**src/rtl/mul_uint8_arbiter_pkg.sv**
```systemverilog
// Shared constants and width helpers for the arbitrated 8-bit multiplier.
package mul_uint8_arbiter_pkg;

   localparam int MUL_W       = 8;
   localparam int PROD_W      = 2 * MUL_W;
   localparam int DEF_N_REQ   = 4;
   localparam int DEF_LATENCY = 3;

   // Requester tag width; a single requester still needs one bit to carry.
   function automatic int tag_w(input int n_req);
      return (n_req > 1) ? $clog2(n_req) : 1;
   endfunction

   // Width of a counter that must reach LATENCY inclusive.
   function automatic int cnt_w(input int latency);
      return $clog2(latency + 1);
   endfunction

   localparam int DEF_TAG_W = tag_w(DEF_N_REQ);

endpackage

```
**src/rtl/mul_uint8_pipe.sv**
```systemverilog
// LATENCY-stage multiplier pipeline: valid and tag travel beside the operands,
// the full product is formed on entry and only its low byte reaches the output.
module mul_uint8_pipe
   import mul_uint8_arbiter_pkg::*;
#(
   parameter int LATENCY = DEF_LATENCY,
   parameter int TAG_W   = DEF_TAG_W
) (
   input  logic             clk,
   input  logic             rst,
   input  logic             in_valid,
   input  logic [TAG_W-1:0] in_id,
   input  logic [MUL_W-1:0] in_a,
   input  logic [MUL_W-1:0] in_b,
   output logic             out_valid,
   output logic [TAG_W-1:0] out_id,
   output logic [MUL_W-1:0] out_data
);

   logic [LATENCY-1:0] valid_q;
   logic [TAG_W-1:0]   id_q [LATENCY];
   logic [PROD_W-1:0]  prod_full;
   logic [MUL_W-1:0]   data_d;
   logic [MUL_W-1:0]   data_q;

   assign prod_full = PROD_W'(in_a) * PROD_W'(in_b);

   // Valid/tag shift register; reset empties every stage so nothing in flight survives.
   always_ff @(posedge clk) begin
      if (rst) begin
         valid_q <= '0;
         for (int i = 0; i < LATENCY; i++) id_q[i] <= '0;
      end else begin
         valid_q[0] <= in_valid;
         id_q[0]    <= in_id;
         for (int i = 1; i < LATENCY; i++) begin
            valid_q[i] <= valid_q[i-1];
            id_q[i]    <= id_q[i-1];
         end
      end
   end

   if (LATENCY == 1) begin : g_one_stage
      logic [MUL_W-1:0] unused_prod_hi;
      assign unused_prod_hi = prod_full[PROD_W-1:MUL_W];
      assign data_d         = prod_full[MUL_W-1:0];
   end else begin : g_multi_stage
      logic [PROD_W-1:0] prod_q [LATENCY-1];
      logic [MUL_W-1:0]  unused_prod_hi;

      // Full 16-bit product captured in the first stage, then carried through the middle stages.
      // NOTE: data registers carry no reset; the valid bits qualify them, so only the valids are cleared.
      always_ff @(posedge clk) begin
         prod_q[0] <= prod_full;
         for (int i = 1; i < LATENCY - 1; i++) prod_q[i] <= prod_q[i-1];
      end

      assign unused_prod_hi = prod_q[LATENCY-2][PROD_W-1:MUL_W];
      assign data_d         = prod_q[LATENCY-2][MUL_W-1:0];
   end

   // Output register holds only the truncated low byte of the product.
   always_ff @(posedge clk) begin
      data_q <= data_d;
   end

   assign out_valid = valid_q[LATENCY-1];
   assign out_id    = out_valid ? id_q[LATENCY-1] : '0;
   assign out_data  = out_valid ? data_q : '0;

endmodule

```
**src/rtl/mul_uint8_arbiter.sv**
```systemverilog
// Round-robin arbiter sharing one pipelined 8-bit multiplier among N_REQ requesters,
// with a count of accepted requests whose results have not yet been presented.
module mul_uint8_arbiter
   import mul_uint8_arbiter_pkg::*;
#(
   parameter int  N_REQ   = DEF_N_REQ,
   parameter int  LATENCY = DEF_LATENCY,
   localparam int TAG_W   = tag_w(N_REQ),
   localparam int CNT_W   = cnt_w(LATENCY)
) (
   input  logic                   clk,
   input  logic                   rst,
   input  logic                   en,
   input  logic [N_REQ-1:0]       req_valid,
   input  logic [MUL_W*N_REQ-1:0] req_a,
   input  logic [MUL_W*N_REQ-1:0] req_b,
   output logic [N_REQ-1:0]       req_ready,
   output logic                   out_valid,
   output logic [TAG_W-1:0]       out_id,
   output logic [MUL_W-1:0]       out_data,
   output logic [CNT_W-1:0]       in_flight
);

   logic [TAG_W-1:0] ptr_q;
   logic [TAG_W-1:0] ptr_next;
   logic [TAG_W-1:0] grant_idx;
   logic             grant_found;
   logic [TAG_W:0]   scan;
   logic [MUL_W-1:0] sel_a;
   logic [MUL_W-1:0] sel_b;
   logic [CNT_W-1:0] in_flight_q;

   // Round-robin search from the priority pointer; the first valid requester wins.
   always_comb begin
      // NOTE: every signal driven here gets a default first, so no path can infer a latch.
      grant_found = 1'b0;
      grant_idx   = '0;
      scan        = '0;
      req_ready   = '0;
      if (en && !rst) begin
         for (int k = 0; k < N_REQ; k++) begin
            scan = {1'b0, ptr_q} + (TAG_W+1)'(k);
            if (scan >= (TAG_W+1)'(N_REQ)) scan = scan - (TAG_W+1)'(N_REQ);
            if (!grant_found && req_valid[scan[TAG_W-1:0]]) begin
               grant_found = 1'b1;
               grant_idx   = scan[TAG_W-1:0];
            end
         end
      end
      if (grant_found) req_ready[grant_idx] = 1'b1;
   end

   // Steer the granted requester's operands into the shared multiplier.
   always_comb begin
      sel_a = '0;
      sel_b = '0;
      for (int i = 0; i < N_REQ; i++) begin
         if (grant_idx == TAG_W'(i)) begin
            sel_a = req_a[i*MUL_W +: MUL_W];
            sel_b = req_b[i*MUL_W +: MUL_W];
         end
      end
   end

   assign ptr_next = (grant_idx == TAG_W'(N_REQ - 1)) ? '0 : grant_idx + TAG_W'(1);

   // Priority pointer moves just past the winner and holds when nothing is granted.
   // NOTE: state uses non-blocking assignment so every flop samples pre-edge values.
   always_ff @(posedge clk) begin
      if (rst)              ptr_q <= '0;
      else if (grant_found) ptr_q <= ptr_next;
   end

   // Outstanding-request count: up on a handshake, down on a result, unchanged on both.
   always_ff @(posedge clk) begin
      if (rst)                            in_flight_q <= '0;
      else if (grant_found && !out_valid) in_flight_q <= in_flight_q + CNT_W'(1);
      else if (!grant_found && out_valid) in_flight_q <= in_flight_q - CNT_W'(1);
   end

   assign in_flight = in_flight_q;

   mul_uint8_pipe #(
      .LATENCY (LATENCY),
      .TAG_W   (TAG_W)
   ) u_pipe (
      .clk       (clk),
      .rst       (rst),
      .in_valid  (grant_found),
      .in_id     (grant_idx),
      .in_a      (sel_a),
      .in_b      (sel_b),
      .out_valid (out_valid),
      .out_id    (out_id),
      .out_data  (out_data)
   );

endmodule

```
**config.mk**
```make
export PLATFORM = asap7
export DESIGN_NAME = mul_uint8_arbiter
export DESIGN_NICKNAME = d
export VERILOG_FILES = /design/src/rtl/mul_uint8_arbiter_pkg.sv /design/src/rtl/mul_uint8_pipe.sv /design/src/rtl/mul_uint8_arbiter.sv
export SDC_FILE = /design/constraint.sdc
export NUM_CORES = 1
export LEC_CHECK = 0
export BUFFER_PORTS_ARGS = -buffer_cell BUFx4_ASAP7_75t_R
export CORE_MARGIN = 0.75
export CORE_UTILIZATION = 42
export CORNER = TC
export DETAILED_ROUTE_END_ITERATION = 7
export PLACE_DENSITY = 0.78
export REMOVE_ABC_BUFFERS = 1
export SYNTH_ARGS = -nofsm -noshare
export SYNTH_HDL_FRONTEND = slang
export SYNTH_SLANG_ARGS = --single-unit
```
**constraint.sdc**
```tcl
# times in ps, capacitances in fF
create_clock -name clk -period 2380 [get_ports clk]
set_input_delay 119 -clock clk [delete_from_list [all_inputs] [get_ports clk]]
set_output_delay 119 -clock clk [all_outputs]
set_load 1 [all_outputs]
```
**asap7_excerpts/config.mk**
```make
# Excerpt of asap7/config.mk
# The design's config.mk overrides what is set with ?=.
export DONT_USE_CELLS          = *x1p*_ASAP7* *xp*_ASAP7*
export DONT_USE_CELLS          += SDF* ICG*
export MIN_ROUTING_LAYER       ?= M2
export MIN_CLK_ROUTING_LAYER   ?= M4
export MAX_ROUTING_LAYER       ?= M7
```
**asap7_excerpts/tech.lef**
```lef
# Excerpt of asap7/lef/asap7_tech_1x_201209.lef
LAYER M2
  TYPE ROUTING ;
  DIRECTION HORIZONTAL ;
  WIDTH 0.018 ;
  PITCH 0.045 0.036 ;
END M2
LAYER M3
  TYPE ROUTING ;
  DIRECTION VERTICAL ;
  PITCH 0.036 ;
  WIDTH 0.018 ;
END M3
LAYER M4
  TYPE ROUTING ;
  DIRECTION HORIZONTAL ;
  PITCH 0.048 ;
  WIDTH 0.024 ;
END M4
LAYER M5
  TYPE ROUTING ;
  DIRECTION VERTICAL ;
  PITCH 0.048 ;
  WIDTH 0.024 ;
END M5
LAYER M6
  TYPE ROUTING ;
  DIRECTION HORIZONTAL ;
  PITCH 0.064 ;
  WIDTH 0.032 ;
END M6
LAYER M7
  TYPE ROUTING ;
  DIRECTION VERTICAL ;
  PITCH 0.064 ;
  WIDTH 0.032 ;
  TYPE ROUTING ;
  DIRECTION VERTICAL ;
END M7
# Excerpt of asap7/lef/asap7sc7p5t_28_R_1x_220121a.lef
SITE asap7sc7p5t
  CLASS CORE ;
  SIZE 0.054 BY 0.270 ;
END asap7sc7p5t
```
**asap7_excerpts/setRC.tcl**
```tcl
# Excerpt of asap7/setRC.tcl
# Resistance in kohm and capacitance in fF, per um of wire. Final timing uses extracted values instead.
set_layer_rc -layer M2 -resistance 4.62311E-02 -capacitance 1.84542E-01
set_layer_rc -layer M3 -resistance 3.63251E-02 -capacitance 1.53955E-01
set_layer_rc -layer M4 -resistance 2.03083E-02 -capacitance 1.89434E-01
set_layer_rc -layer M5 -resistance 1.93005E-02 -capacitance 1.71593E-01
set_layer_rc -layer M6 -resistance 1.18619E-02 -capacitance 1.76146E-01
set_layer_rc -layer M7 -resistance 1.25311E-02 -capacitance 1.47030E-01
set_wire_rc -signal -resistance 3.23151E-02 -capacitance 1.73323E-01
set_wire_rc -clock -resistance 5.13971E-02 -capacitance 1.44549E-01
```
**asap7_excerpts/cells.lib**
```liberty
/* Excerpt of the cell library that the flow read, with its values unchanged. Cells: for some kinds
   of gate, the type with the most instances after synthesis of the first run. It also covers part
   of the worst setup path after layout of the first run. Delay tables are given for some arcs of
   that path. Where several tables fit an arc's edges, the slowest sets its delay; tables that set
   no delay on this path are left out. All files have the units and conditions of the first. Other
   cells, attributes and tables are omitted. */
/* asap7/lib/NLDM/asap7sc7p5t_INVBUF_RVT_TT_nldm_220122.lib.gz */
library (asap7sc7p5t_INVBUF_RVT_TT_nldm_211120) {
  delay_model : table_lookup;
  capacitive_load_unit (1,ff);
  leakage_power_unit : "1pW";
  time_unit : "1ps";
  voltage_unit : "1V";
  input_threshold_pct_fall : 50;
  input_threshold_pct_rise : 50;
  nom_temperature : 25;
  nom_voltage : 0.7;
  output_threshold_pct_fall : 50;
  output_threshold_pct_rise : 50;
  slew_lower_threshold_pct_fall : 10;
  slew_lower_threshold_pct_rise : 10;
  slew_upper_threshold_pct_fall : 90;
  slew_upper_threshold_pct_rise : 90;
  operating_conditions (PVT_0P7V_25C) {
    process : 1;
    temperature : 25;
    voltage : 0.7;
  }
  cell (INVx1_ASAP7_75t_R) {
    area : 0.04374;
    leakage_power () {
      value : 51.1588;
    }
    pin (Y) {
      direction : output;
      function : "!A";
    }
    pin (A) {
      direction : input;
      capacitance : 0.619928;
    }
  }
}
/* asap7/lib/NLDM/asap7sc7p5t_OA_RVT_TT_nldm_211120.lib.gz */
library (asap7sc7p5t_OA_RVT_TT_nldm_211120) {
  lu_table_template (delay_template_7x7_x1) {
    variable_1 : input_net_transition;
    variable_2 : total_output_net_capacitance;
  }
  cell (OA211x2_ASAP7_75t_R) {
    area : 0.11664;
    leakage_power () {
      value : 158.446;
    }
    pin (Y) {
      direction : output;
      function : "(A1 * B * C) + (A2 * B * C)";
      timing () {
        related_pin : "B";
        timing_sense : positive_unate;
        timing_type : combinational;
        when : "(A1 * A2 * C)";
        cell_fall (delay_template_7x7_x1) {
          index_1 ("5, 10, 20, 40, 80, 160, 320");
          index_2 ("1.44, 2.88, 5.76, 11.52, 23.04, 46.08, 92.16");
          values ( \
            "35.09, 39.0991, 45.5272, 56.2338, 75.6081, 113.393, 188.486", \
            "36.8354, 40.8781, 47.2683, 57.9714, 77.4708, 115.231, 190.341", \
            "40.1358, 44.159, 50.5925, 61.3056, 80.8182, 118.601, 193.693", \
            "47.7278, 51.6978, 58.1822, 68.9126, 88.4301, 126.244, 201.343", \
            "61.6576, 65.7377, 72.195, 82.9658, 102.491, 140.269, 215.308", \
            "82.877, 87.5061, 94.5731, 105.796, 125.486, 163.275, 238.28", \
            "113.474, 118.779, 126.622, 138.773, 158.961, 196.839, 271.905" \
          );
        }
      }
    }
    pin (A1) {
      direction : input;
      capacitance : 0.488092;
    }
    pin (A2) {
      direction : input;
      capacitance : 0.516908;
    }
    pin (B) {
      direction : input;
      capacitance : 0.393812;
    }
    pin (C) {
      direction : input;
      capacitance : 0.404454;
    }
  }
}
/* asap7/lib/NLDM/asap7sc7p5t_SEQ_RVT_TT_nldm_220123.lib */
library (asap7sc7p5t_SEQ_RVT_TT_nldm_220123) {
  cell (DFFHQNx1_ASAP7_75t_R) {
    area : 0.2916;
    leakage_power () {
      value : 229.737;
    }
    pin (QN) {
      direction : output;
      function : "IQN";
    }
    pin (CLK) {
      direction : input;
      capacitance : 0.474736;
    }
    pin (D) {
      direction : input;
      capacitance : 0.558822;
    }
    ff (IQN,IQNN) {
      clocked_on : "CLK";
      next_state : "!D";
    }
  }
}
/* asap7/lib/NLDM/asap7sc7p5t_SIMPLE_RVT_TT_nldm_211120.lib.gz */
library (asap7sc7p5t_SIMPLE_RVT_TT_nldm_211120) {
  lu_table_template (delay_template_7x7_x1) {
    variable_1 : input_net_transition;
    variable_2 : total_output_net_capacitance;
  }
  cell (AND2x2_ASAP7_75t_R) {
    area : 0.08748;
    leakage_power () {
      value : 149.786;
    }
    pin (Y) {
      direction : output;
      function : "(A * B)";
    }
    pin (A) {
      direction : input;
      capacitance : 0.483326;
    }
    pin (B) {
      direction : input;
      capacitance : 0.526322;
    }
  }
  cell (OR3x2_ASAP7_75t_R) {
    area : 0.10206;
    pin (Y) {
      direction : output;
      function : "(A) + (B) + (C)";
      timing () {
        related_pin : "C";
        timing_sense : positive_unate;
        timing_type : combinational;
        cell_fall (delay_template_7x7_x1) {
          index_1 ("5, 10, 20, 40, 80, 160, 320");
          index_2 ("1.44, 2.88, 5.76, 11.52, 23.04, 46.08, 92.16");
          values ( \
            "35.0402, 39.1877, 45.799, 56.8547, 76.6244, 114.465, 189.48", \
            "36.1763, 40.3225, 46.9183, 57.9874, 77.7488, 115.599, 190.615", \
            "38.1917, 42.3487, 48.9779, 60.0371, 79.8043, 117.647, 192.675", \
            "42.0813, 46.2295, 52.843, 63.8436, 83.6166, 121.312, 196.322", \
            "48.1552, 52.4161, 59.243, 70.4861, 90.3417, 128.208, 203.253", \
            "57.3211, 61.8759, 69.0057, 80.5717, 100.905, 138.785, 213.782", \
            "71.7453, 76.6106, 84.2146, 96.2526, 116.785, 155.01, 230.372" \
          );
        }
      }
    }
    pin (A) {
      direction : input;
      capacitance : 0.59146;
    }
    pin (B) {
      direction : input;
      capacitance : 0.551112;
    }
    pin (C) {
      direction : input;
      capacitance : 0.58047;
    }
  }
}
```
Word-level counts from Yosys, hierarchy flattened:

Memory sizes are Yosys's and may differ from the RTL's. A register that Yosys moved wholly into a read port is not among the register bits.
Cells that the tools add are included.

* $lt $le $gt $ge: 10
* bitwise operators: 3
* multipliers: 1
* reduce and logical (&&, ||, !) cells: 15
* muxes and demuxes: 51
* equal/unequal tests: 3
* add/subtract/negate cells: 10

Operators with widths (count)
* $mux 8: 9
* $mux 2: 20
* $mul 8x8->16: 1
* $mux 1: 16
* $lt 2x3->1 const B: 5
* $sub 2x1->2 const B: 5
* $ge 3x3->1 const B: 3
* $bmux 1 s2: 4
* $logic_and 1x1->1: 7
* $add 2x2->3 const B: 2
* $logic_not 1->1: 6
* $add 2x1->2 const B: 2
* $eq 2x2->1 const B: 2
* $mux 4: 1
* $add 2x1->3 const B: 1
* $ge 2x3->1 const B: 1
* $or 1x1->1: 3
* $demux 1 s2: 1
* $eq 2x1->1 const B: 1
* $ge 2x1->1 const B: 1
* $logic_not 2->1: 1
* $reduce_bool 2->1: 1

* RAM bits: 38
* memories kept: 2
* word-level logic and storage cells: 98
* register bits: 7

Memories
* u_pipe.g_multi_stage.prod_q: words 2, width 16, read ports 2, clocked after Yosys merged registers in 1, wr ports 2, line mul_uint8_pipe.sv:48 `logic [PROD_W-1:0] prod_q [LATENCY-1];`
* u_pipe.id_q: words 3, width 2, read ports 3, clocked after Yosys merged registers in 0, wr ports 3, line mul_uint8_pipe.sv:21 `logic [TAG_W-1:0] id_q [LATENCY];`

Logic depth before layout (Yosys ltp):

Gate-level depths: netlist of the first run.

* depth in word-level cells: 25
* depth in mapped cells: 22

By module:

A second synthesis of the first run with hierarchy kept.

* cells, all modules: 428
* area total of the unflattened synthesis: 48.420 um^2

Modules (own cells, without submodules)
* mul_uint8_pipe: cells an instance 190, area each 26.419 um^2, times used 1
* mul_uint8_arbiter: cells an instance 238, area each 22.001 um^2, times used 1

Worst setup path after synthesis of the first run:

No wires, ideal clock.

* kind: input to register
* start point: input port rst
* end point: memory u_pipe.g_multi_stage.prod_q[0][7] (netlist bit)
* data arrival time: 833.2 ps
* cell stages on the path: 21
* path slack: 1539.9 ps
* path buffers: 4
* path through: BUFx4f > INVx3 > AND2x4 > OA211x2 > BUFx3 > BUFx4f > AO222x2 > BUFx2 > AND2x2 > FAx1 > INVx1 > XNOR2x2 > FAx1 > FAx1 > XNOR2x2 > XNOR2x2 > AO21x1 > OA211x2 > OA211x2 > OA211x2 > OR4x1

RTL lines
* from (decl): line mul_uint8_arbiter.sv:12 `input logic rst,`
* to (decl): line mul_uint8_pipe.sv:48

Cells and area after synthesis of the first run, for the excerpt's cell types:

Cells by type
* OA211x2: count 38, total area 4.432 um^2
* INVx1: count 38, total area 1.662 um^2
* DFFHQNx1: count 37, total area 10.789 um^2
* AND2x2: count 28, total area 2.449 um^2
* OR3x2: count 1, total area 0.102 um^2
* other types (35): count 208, total area 28.110 um^2
* all cells: count 350, total area 47.545 um^2

Slew, load and delay along the final worst setup path of the first run:

With extracted wires. A load is pins plus wire; the timer also models wire resistance, so a delay can differ from the table's value at that load.

* kind: input to register
* arrival at the input port: 119.0 ps

Arcs
* BUFx4: timing arc A->Y, edge in and out fall->fall, wire delay to the input 0.0 ps, slew at the input 0.1 ps, load capacitance 4.74 fF, arc delay 26.7 ps, output arrival 145.8 ps
* AND3x1: timing arc C->Y, edge in and out fall->fall, wire delay to the input 0.6 ps, slew at the input 17.0 ps, load capacitance 0.62 fF, arc delay 19.1 ps, output arrival 165.5 ps
* AO221x1: timing arc C->Y, edge in and out fall->fall, wire delay to the input 0.0 ps, slew at the input 8.8 ps, load capacitance 13.40 fF, arc delay 74.0 ps, output arrival 239.5 ps
* OR3x2: timing arc C->Y, edge in and out fall->fall, wire delay to the input 1.4 ps, slew at the input 102.4 ps, load capacitance 5.65 fF, arc delay 61.4 ps, output arrival 302.3 ps
* AO21x2: timing arc A2->Y, edge in and out fall->fall, wire delay to the input 0.3 ps, slew at the input 31.1 ps, load capacitance 19.97 fF, arc delay 60.6 ps, output arrival 363.1 ps
* AO222x2: timing arc C1->Y, edge in and out fall->fall, wire delay to the input 6.8 ps, slew at the input 82.9 ps, load capacitance 8.50 fF, arc delay 77.2 ps, output arrival 447.1 ps
* AND2x2: timing arc A->Y, edge in and out fall->fall, wire delay to the input 0.6 ps, slew at the input 42.9 ps, load capacitance 1.89 fF, arc delay 33.7 ps, output arrival 481.5 ps
* FAx1: timing arc A->SN, edge in and out fall->fall, wire delay to the input 0.1 ps, slew at the input 12.5 ps, load capacitance 2.73 fF, arc delay 77.5 ps, output arrival 559.1 ps
* INVx1: timing arc A->Y, edge in and out fall->rise, wire delay to the input 0.2 ps, slew at the input 83.6 ps, load capacitance 1.59 fF, arc delay 29.7 ps, output arrival 588.9 ps
* XNOR2x2: timing arc A->Y, edge in and out rise->fall, wire delay to the input 0.1 ps, slew at the input 34.6 ps, load capacitance 1.84 fF, arc delay 42.9 ps, output arrival 632.0 ps
* FAx1: timing arc A->SN, edge in and out fall->fall, wire delay to the input 0.0 ps, slew at the input 13.5 ps, load capacitance 1.89 fF, arc delay 62.1 ps, output arrival 694.1 ps
* FAx1: timing arc A->SN, edge in and out fall->fall, wire delay to the input 0.1 ps, slew at the input 61.7 ps, load capacitance 2.38 fF, arc delay 83.5 ps, output arrival 777.7 ps
* INVx1: timing arc A->Y, edge in and out fall->rise, wire delay to the input 0.3 ps, slew at the input 74.8 ps, load capacitance 0.47 fF, arc delay 18.1 ps, output arrival 796.1 ps
* AO22x1: timing arc B1->Y, edge in and out rise->rise, wire delay to the input 0.0 ps, slew at the input 20.5 ps, load capacitance 1.73 fF, arc delay 28.7 ps, output arrival 824.8 ps
* NOR2x1: timing arc B->Y, edge in and out rise->fall, wire delay to the input 0.1 ps, slew at the input 22.7 ps, load capacitance 1.60 fF, arc delay 16.0 ps, output arrival 841.0 ps
* AO32x1: timing arc A3->Y, edge in and out fall->fall, wire delay to the input 0.1 ps, slew at the input 18.5 ps, load capacitance 2.15 fF, arc delay 39.7 ps, output arrival 880.8 ps
* OR3x1: timing arc B->Y, edge in and out fall->fall, wire delay to the input 0.2 ps, slew at the input 21.8 ps, load capacitance 1.24 fF, arc delay 33.9 ps, output arrival 914.9 ps
* OA211x2: timing arc B->Y, edge in and out fall->fall, wire delay to the input 0.1 ps, slew at the input 15.6 ps, load capacitance 0.89 fF, arc delay 37.1 ps, output arrival 952.2 ps
* OR4x1: timing arc A->Y, edge in and out fall->fall, wire delay to the input 0.1 ps, slew at the input 13.4 ps, load capacitance 0.59 fF, arc delay 32.6 ps, output arrival 984.9 ps

* data arrival time: 984.9 ps
* data required time: 2432.3 ps
* path slack: 1447.4 ps

==> results.py, run 1 <==
metrics = {
    "outcome": {
        "run_status": "finished clean",
    },
    "route": {
        "drc": 0,
        "detail_route.wl_per_cell_um": 1.84,
        "detail_route.iter0.violations": 130,
        "drt_first_pass_iters": 4,
        "postRouteWirelength_um": 920,
        "via_count": 3480,
        "vias_per_cell": 6.95,
        "antenna_violating_nets_post_route": 0,
    },
    "grt": {
        "grt_pass1_vias": 3424,
        "grt_start_max_net_pins": 27,
        "global_route.overflow_total": 0,
        "grt_first_pass_wirelength_um": 1500,
        "grt_usage_pct": 7.59,
    },
    "job": {
        "max_cap_viol_count": 0,
    },
    "floorplanning": {
        "floorplan.rows": 39,
        "floorplan.initialDensity_pct": 42.7,
        "die_area_um2": 147,
        "dieWidth_um": 12.1,
        "i_o_pins": 88,
        "die_height_um": 12.1,
        "coreArea_um2": 111,
    },
    "cells_and_area": {
        "commonest_cells_after_routing_fill_and_taps_aside": "87 x BUFx4_ASAP7_75t_R, 38 x INVx1_ASAP7_75t_R, 38 x OA211x2_ASAP7_75t_R",
        "fillers": 553,
        "layout_cell_area_excl_fill_um2": 57.8,
        "commonest_non_fill_non_tap_cell_in_the_layout": "BUFx4_ASAP7_75t_R",
        "layout-drive-gt1-share_pct": 55.8,
        "areaGrowthSynthToFinish_pct": 21.5,
        "nets": 503,
        "n_diodes": 0,
        "layoutNonFillerInstCount": 501,
    },
    "clock_network": {
        "postCtsSetupBuffers": 0,
        "clock_tree.root_cell": "BUFx2_ASAP7_75t_R",
        "post_cts_resize_count": 0,
        "path_clk_slew_ps": 38,
        "cts-hold-fix-buffers": 0,
        "numCtsBuffers": 5,
        "cts.htree.levels": 2,
        "clock_tree.buffer_depth": 2,
        "clock_sink_count": 37,
        "insertion_delay_ps": 55,
        "cts_tree": "done",
    },
    "placed_design": {
        "numPortBuffers": 87,
        "gp_weighted_congestion": 0.592,
        "placed_insts": 493,
        "detailedPlace.worstSlack_ps": 1390,
        "placed_cell_area_um2": 56.8,
        "detailedPlacementHpwl_um": 788,
    },
    "power": {
        "irDropWorstVdd_uv": 641,
        "power-per-cell-area_mw_per_mm2": 1530,
        "internal_power_mw": 0.0585,
        "p_sw_mw": 0.0298,
        "clock_power_share_pct": 15.1,
        "p_sw_share_pct": 33.8,
        "p_leak_nw": 47.7,
        "comb_power_share_pct": 51.5,
        "sequential_share_of_power_pct": 33.3,
    },
    "timing": {
        "max_transition_viols_final": 0,
        "setup_viol_count_final": 0,
        "hold_viol_final": 0,
        "rsz0062_at_grt": "no",
        "timing.final.crit_share_pct": 39.2,
        "fin_skew_ps": 5.28,
        "final.min_clock_period_ps": 933,
        "setup_ws_ps": 1447,
        "tightest_slew_ps": 137,
        "clock.fmax_mhz": 1070,
        "worst_slew_margin_rel_pct": 57.1,
        "setup_total_negative_slack_ps": 0,
    },
    "logic_synthesis": {
        "netlist-cell-type-count": 40,
        "synthesis.area_um2": 47.5,
        "synth-seq-cells": 37,
        "postSynthAreaPerCell_um2": 0.136,
        "yosys_warnings": 2,
        "synth.yosys.seq_area_share_pct": 22.7,
        "synthesis.instances": 350,
    },
    "worst_setup_path": {
        "timing.critical_path.required_ps": 2432,
        "worst-path-max-fanout": 26,
        "critPathKind": "input pin to flip-flop",
        "timing.critical_path.to_type": "flip-flop",
        "worst-endpoint-arrival_ps": 985,
        "setup.worst_path.start_class": "input pin",
    },
    "hold_path": {
        "hold_crit_class": "flip-flop to flip-flop",
    },
}
layer usage:
metal	wire length, µm	GRT usage [%]
M2	332	15.1
M3	438	15.2
M4	128	5.14
M5	21	1.70
M6	0	0
M7	0	0
power by group through the flow:
stage          logic [mW]  registers [mW]  clock network, mW
6_report           0.0455          0.0294             0.0134
5_1_grt            0.0477          0.0297             0.0141
4_1_cts            0.0456          0.0295             0.0135
3_5_place_dp       0.0455          0.0304                  0
3_3_place_gp       0.0447          0.0303                  0
2_1_floorplan      0.0383          0.0302                  0
cells in the mapped netlist, drive strengths merged:
master | instances | area [µm²]
XNOR2 | 15 | 2.41
BUF | 22 | 1.92
OAI21 | 3 | 0.350
AND4 | 4 | 0.408
INV | 39 | 1.74
NAND3 | 1 | 0.160
AND3 | 10 | 0.875
NOR2 | 22 | 1.92
OR3 | 5 | 0.452
AO211 | 13 | 3.03
AOI21 | 4 | 0.467
AO22 | 1 | 0.131
FA | 10 | 2.04
AOI221 | 13 | 2.65
XOR2 | 4 | 0.642
OA21 | 13 | 1.33
NOR3 | 2 | 0.321
OAI22 | 1 | 0.146
OA31 | 11 | 2.41
OR4 | 1 | 0.102
OA211 | 38 | 4.43
DFFHQN | 37 | 10.8
OA221 | 1 | 0.233
AO32 | 1 | 0.117
AOI211 | 2 | 0.350
AO222 | 4 | 0.700
NAND2 | 12 | 1.05
AND2 | 30 | 2.74
MAJ | 4 | 0.525
AO221 | 12 | 1.78
OR2 | 3 | 0.262
AO21 | 12 | 1.06
per-stage QoR:
| stage | utilization [%] | power, mW | hold slack, ps |
|---|---|---|---|
| detailed placement | 50.9 | 0.0759 | 42.7 |
| finish | 51.8 | 0.0883 | 36.1 |
| CTS | 51.8 | 0.0886 | 35.9 |
| global route | 51.8 | 0.0916 | 39.0 |
| global placement | 50.9 | 0.0750 | 42.4 |
| floorplan | - | 0.0685 | 42.4 |
worst paths after layout:
kind                                             start                                         to  slack (ps)  depth (start not counted)
max                                       req_valid[0]  u_pipe.g_multi_stage.prod_q[0][7]$_DFF_P_        1447                         19
min          u_pipe.g_multi_stage.prod_q[0][3]$_DFF_P_  u_pipe.g_multi_stage.prod_q[1][3]$_DFF_P_          36                          1
max reg2reg                      ptr_q[1]$_SDFFE_PP0P_  u_pipe.g_multi_stage.prod_q[0][7]$_DFF_P_        1453                         18
min reg2reg  u_pipe.g_multi_stage.prod_q[0][3]$_DFF_P_  u_pipe.g_multi_stage.prod_q[1][3]$_DFF_P_          36                          1
state kept, by name (all words and copies together) (netlist names):
signal / flops
ptr_q: 2
u_pipe.valid_q: 3
in_flight: 2
u_pipe.data_q: 8
u_pipe.g_multi_stage.prod_q: 16
u_pipe.id_q: 6
cell families (layout without fill, tap and decap cells):
kind of cell | count (synthesis) | count (layout) | share of synthesized area (%)
and+or+nand+nor | 90 | 90 | 17.4
buffers and inverters | 61 | 134 | 7.70
adders and majority gates | 14 | 14 | 5.40
AOI/OAI and AO/OA | 129 | 129 | 40.4
DFF | 37 | 37 | 22.7
xor gates and xnor gates | 19 | 19 | 6.41
final cells by class:
class	instances	area (µm²)	area share, %
tap	78	2.27	3.94
timing repair buffer	87	8.88	15.4
clock inverter	2	0.175	0.303
sequential	37	10.8	18.7
inverter	39	1.74	3.00
clock buffer	6	0.802	1.39
multi-input combinational	252	33.1	57.3
worst max-delay path: stages:
cell and delay [ps]:
BUFx4_ASAP7_75t_R 27, AND3x1_ASAP7_75t_R 19, AO221x1_ASAP7_75t_R 74, OR3x2_ASAP7_75t_R 61, AO21x2_ASAP7_75t_R 61, AO222x2_ASAP7_75t_R 77, AND2x2_ASAP7_75t_R 34, FAx1_ASAP7_75t_R 77
INVx1_ASAP7_75t_R 30, XNOR2x2_ASAP7_75t_R 43, FAx1_ASAP7_75t_R 62, FAx1_ASAP7_75t_R 83, INVx1_ASAP7_75t_R 18, AO22x1_ASAP7_75t_R 29, NOR2x1_ASAP7_75t_R 16, AO32x1_ASAP7_75t_R 40
OR3x1_ASAP7_75t_R 34, OA211x2_ASAP7_75t_R 37, OR4x1_ASAP7_75t_R 33
(Power assumes the default switching activity.)
==> inputs of run 2 (changes only) <==
- PLACE_DENSITY: 0.78 -> 0.8
- clock period: 2380 -> 820 ps (I/O delays scaled with it)
==> run 2 against run 1 <==
Compared with the run above: largest power group unchanged; first-iteration DRC count shrank 6.2%; final cell count up 4.2%; worst hold slack worse by 31 ps; global-route usage grew 0.40 points; clock skew increased by 0.79 ps; critical path depth unchanged.
==> results.py, run 2 (synthesis results as in run 1) <==
metrics = {
    "clock_network": {
        "insertion_delay_ps": 55,
        "clock_tree.root_cell": "BUFx2_ASAP7_75t_R",
        "numCtsBuffers": 5,
        "cts.htree.levels": 2,
        "cts_tree": "done",
        "clock_sink_count": 37,
        "clock_tree.buffer_depth": 2,
        "cts-hold-fix-buffers": 0,
        "path_clk_slew_ps": 40,
    },
    "timing": {
        "max_transition_viols_final": 0,
        "fin_worst_hold_slack_ps": 5.07,
        "hold_viol_final": 0,
        "clock.fmax_mhz": 1240,
        "worst_slew_margin_rel_pct": 56.8,
        "tightest_slew_ps": 138,
        "fin_skew_ps": 6.07,
        "timing.final.crit_share_pct": 98.5,
        "final.min_clock_period_ps": 808,
        "setup_viol_count_final": 0,
        "setup_total_negative_slack_ps": 0,
    },
    "job": {
        "max_cap_viol_count": 0,
    },
    "cells_and_area": {
        "n_diodes": 0,
        "commonest_non_fill_non_tap_cell_in_the_layout": "BUFx4_ASAP7_75t_R",
        "register_bank_with_the_most_flops": "u_pipe.g_multi_stage.prod_q",
        "commonest_cells_after_routing_fill_and_taps_aside": "87 x BUFx4_ASAP7_75t_R, 39 x OA211x2_ASAP7_75t_R, 38 x INVx1_ASAP7_75t_R",
        "layout-drive-gt1-share_pct": 58.3,
        "areaGrowthSynthToFinish_pct": 26.0,
        "nets": 524,
        "max_ffs_per_register": 16,
        "layout_cell_area_excl_fill_um2": 59.9,
        "biggestRegsByFlops": "u_pipe.g_multi_stage.prod_q: 16 flops, u_pipe.data_q: 8 flops, u_pipe.id_q: 6 flops",
        "layoutNonFillerInstCount": 522,
    },
    "floorplanning": {
        "floorplan.rows": 39,
        "floorplan.initialDensity_pct": 42.7,
        "dieWidth_um": 12.1,
        "die_area_um2": 147,
        "die_height_um": 12.1,
        "coreArea_um2": 111,
        "i_o_pins": 88,
    },
    "grt": {
        "grt_start_max_net_pins": 27,
        "grt_usage_pct": 7.99,
        "global_route.overflow_total": 0,
        "grt_first_pass_wirelength_um": 1570,
        "grt_pass1_vias": 3524,
    },
    "route": {
        "postRouteWirelength_um": 1000,
        "vias_per_cell": 7.15,
        "drt_first_pass_iters": 4,
        "detail_route.iter0.violations": 122,
        "via_count": 3734,
        "drc": 0,
        "antenna_violating_nets_post_route": 0,
        "detail_route.wl_per_cell_um": 1.92,
    },
    "worst_setup_path": {
        "critical_path.max_stage_delay_ps": 79,
        "worst-endpoint-arrival_ps": 861,
        "setup.worst_path.start_class": "flip-flop",
        "timing.critical_path.required_ps": 874,
        "cpMaxStageDelayCell": "DFFHQNx2_ASAP7_75t_R",
        "timing.critical_path.to_type": "flip-flop",
        "crit_path_cell_trace": "AND3x1 > AO221x1 > BUFx3 > OA31x2 > OA21x2 > AO221x1 > AND2x2 > FAx1 > INVx1 > XNOR2x2 > FAx1 > FAx1 > XNOR2x2 > XNOR2x2 > AO21x1 > OA211x2 > OA211x2 > OA211x2 > OR4x1",
        "worst-path-max-fanout": 11,
        "critPathKind": "flip-flop to flip-flop",
    },
    "power": {
        "power-per-cell-area_mw_per_mm2": 4530,
        "post-layout-total-power_mw": 0.271,
        "p_leak_nw": 50.8,
        "irDropWorstVdd_uv": 2820,
    },
    "placed_design": {
        "placed_cell_area_um2": 57.4,
        "placed_insts": 500,
        "gp_weighted_congestion": 0.625,
        "numPortBuffers": 87,
        "detailedPlacementHpwl_um": 828,
    },
    "hold_path": {
        "hold_crit_class": "input pin to flip-flop",
    },
    "outcome": {
        "run_status": "finished clean",
    },
}
-- run 2: final timing paths --
| check | from | end | slack, ps | cells after the start |
|---|---|---|---|---|
| setup reg to reg | ptr_q[1]$_SDFFE_PP0P_ | u_pipe.g_multi_stage.prod_q[0][7]$_DFF_P_ | 12 | 19 |
| hold reg to reg | u_pipe.g_multi_stage.prod_q[0][4]$_DFF_P_ | u_pipe.g_multi_stage.prod_q[1][4]$_DFF_P_ | 34 | 1 |
| setup / recovery | ptr_q[1]$_SDFFE_PP0P_ | u_pipe.g_multi_stage.prod_q[0][7]$_DFF_P_ | 12 | 19 |
| hold / removal | rst | in_flight[1]$_SDFFE_PP0P_ | 5 | 2 |
-- run 2: what timing repair did --
action                                  4_1_cts  5_1_grt
setup buffers                                 0       12
gates resized for setup                       0        4
endpoints found under the setup margin        0        1
-- run 2: cell type report --
| type | instances | area (µm²) |
|---|---|---|
| Tap cell | 78 | 2.27 |
| Clock inverter | 1 | 0.117 |
| Fill cell | 550 | 51.6 |
| Sequential cell | 37 | 10.8 |
| Clock buffer | 7 | 1.01 |
| Multi-Input combinational cell | 254 | 33.3 |
| Inverter | 39 | 1.74 |
| Timing Repair Buffer | 106 | 10.6 |
-- run 2: stage by stage --
step / setup WS, ps / util (%)
3_5_place_dp: 18.3 / 51.5
2_1_floorplan: -35.4 / -
6_report: 12.4 / 53.7
4_1_cts: 2.96 / 52.5
5_1_grt: -2.70 / 53.7
3_3_place_gp: 36.3 / 51.5
-- run 2: power breakdown --
group	switching, mW	leakage (nW)	internal, mW	total [mW]
registers	0.00541	8.46	0.0799	0.0854
clock network	0.0198	1.52	0.0242	0.0441
logic	0.0646	40.9	0.0773	0.142
total	0.0898	50.8	0.181	0.271
-- run 2: layer usage --
layer  up-vias  track usage, %  wire length (µm)
M1        1452               -                 -
M2        1977            16.5               347
M3         270            16.1               499
M4          35            4.81               132
M5           0            1.56                21
M6           0               0                 0
M7           -               0                 0
-- run 2: worst max-delay path, delay by kind of cell (launching register included) --
kind | cells | cell delay (ps)
AO/OA/AOI/OAI | 8 | 274
adder cells (fa/ha/maj) | 3 | 174
XOR/XNOR | 3 | 121
AND/OR/NAND/NOR | 3 | 95
flip-flops | 1 | 79
buffers and inverters | 2 | 57
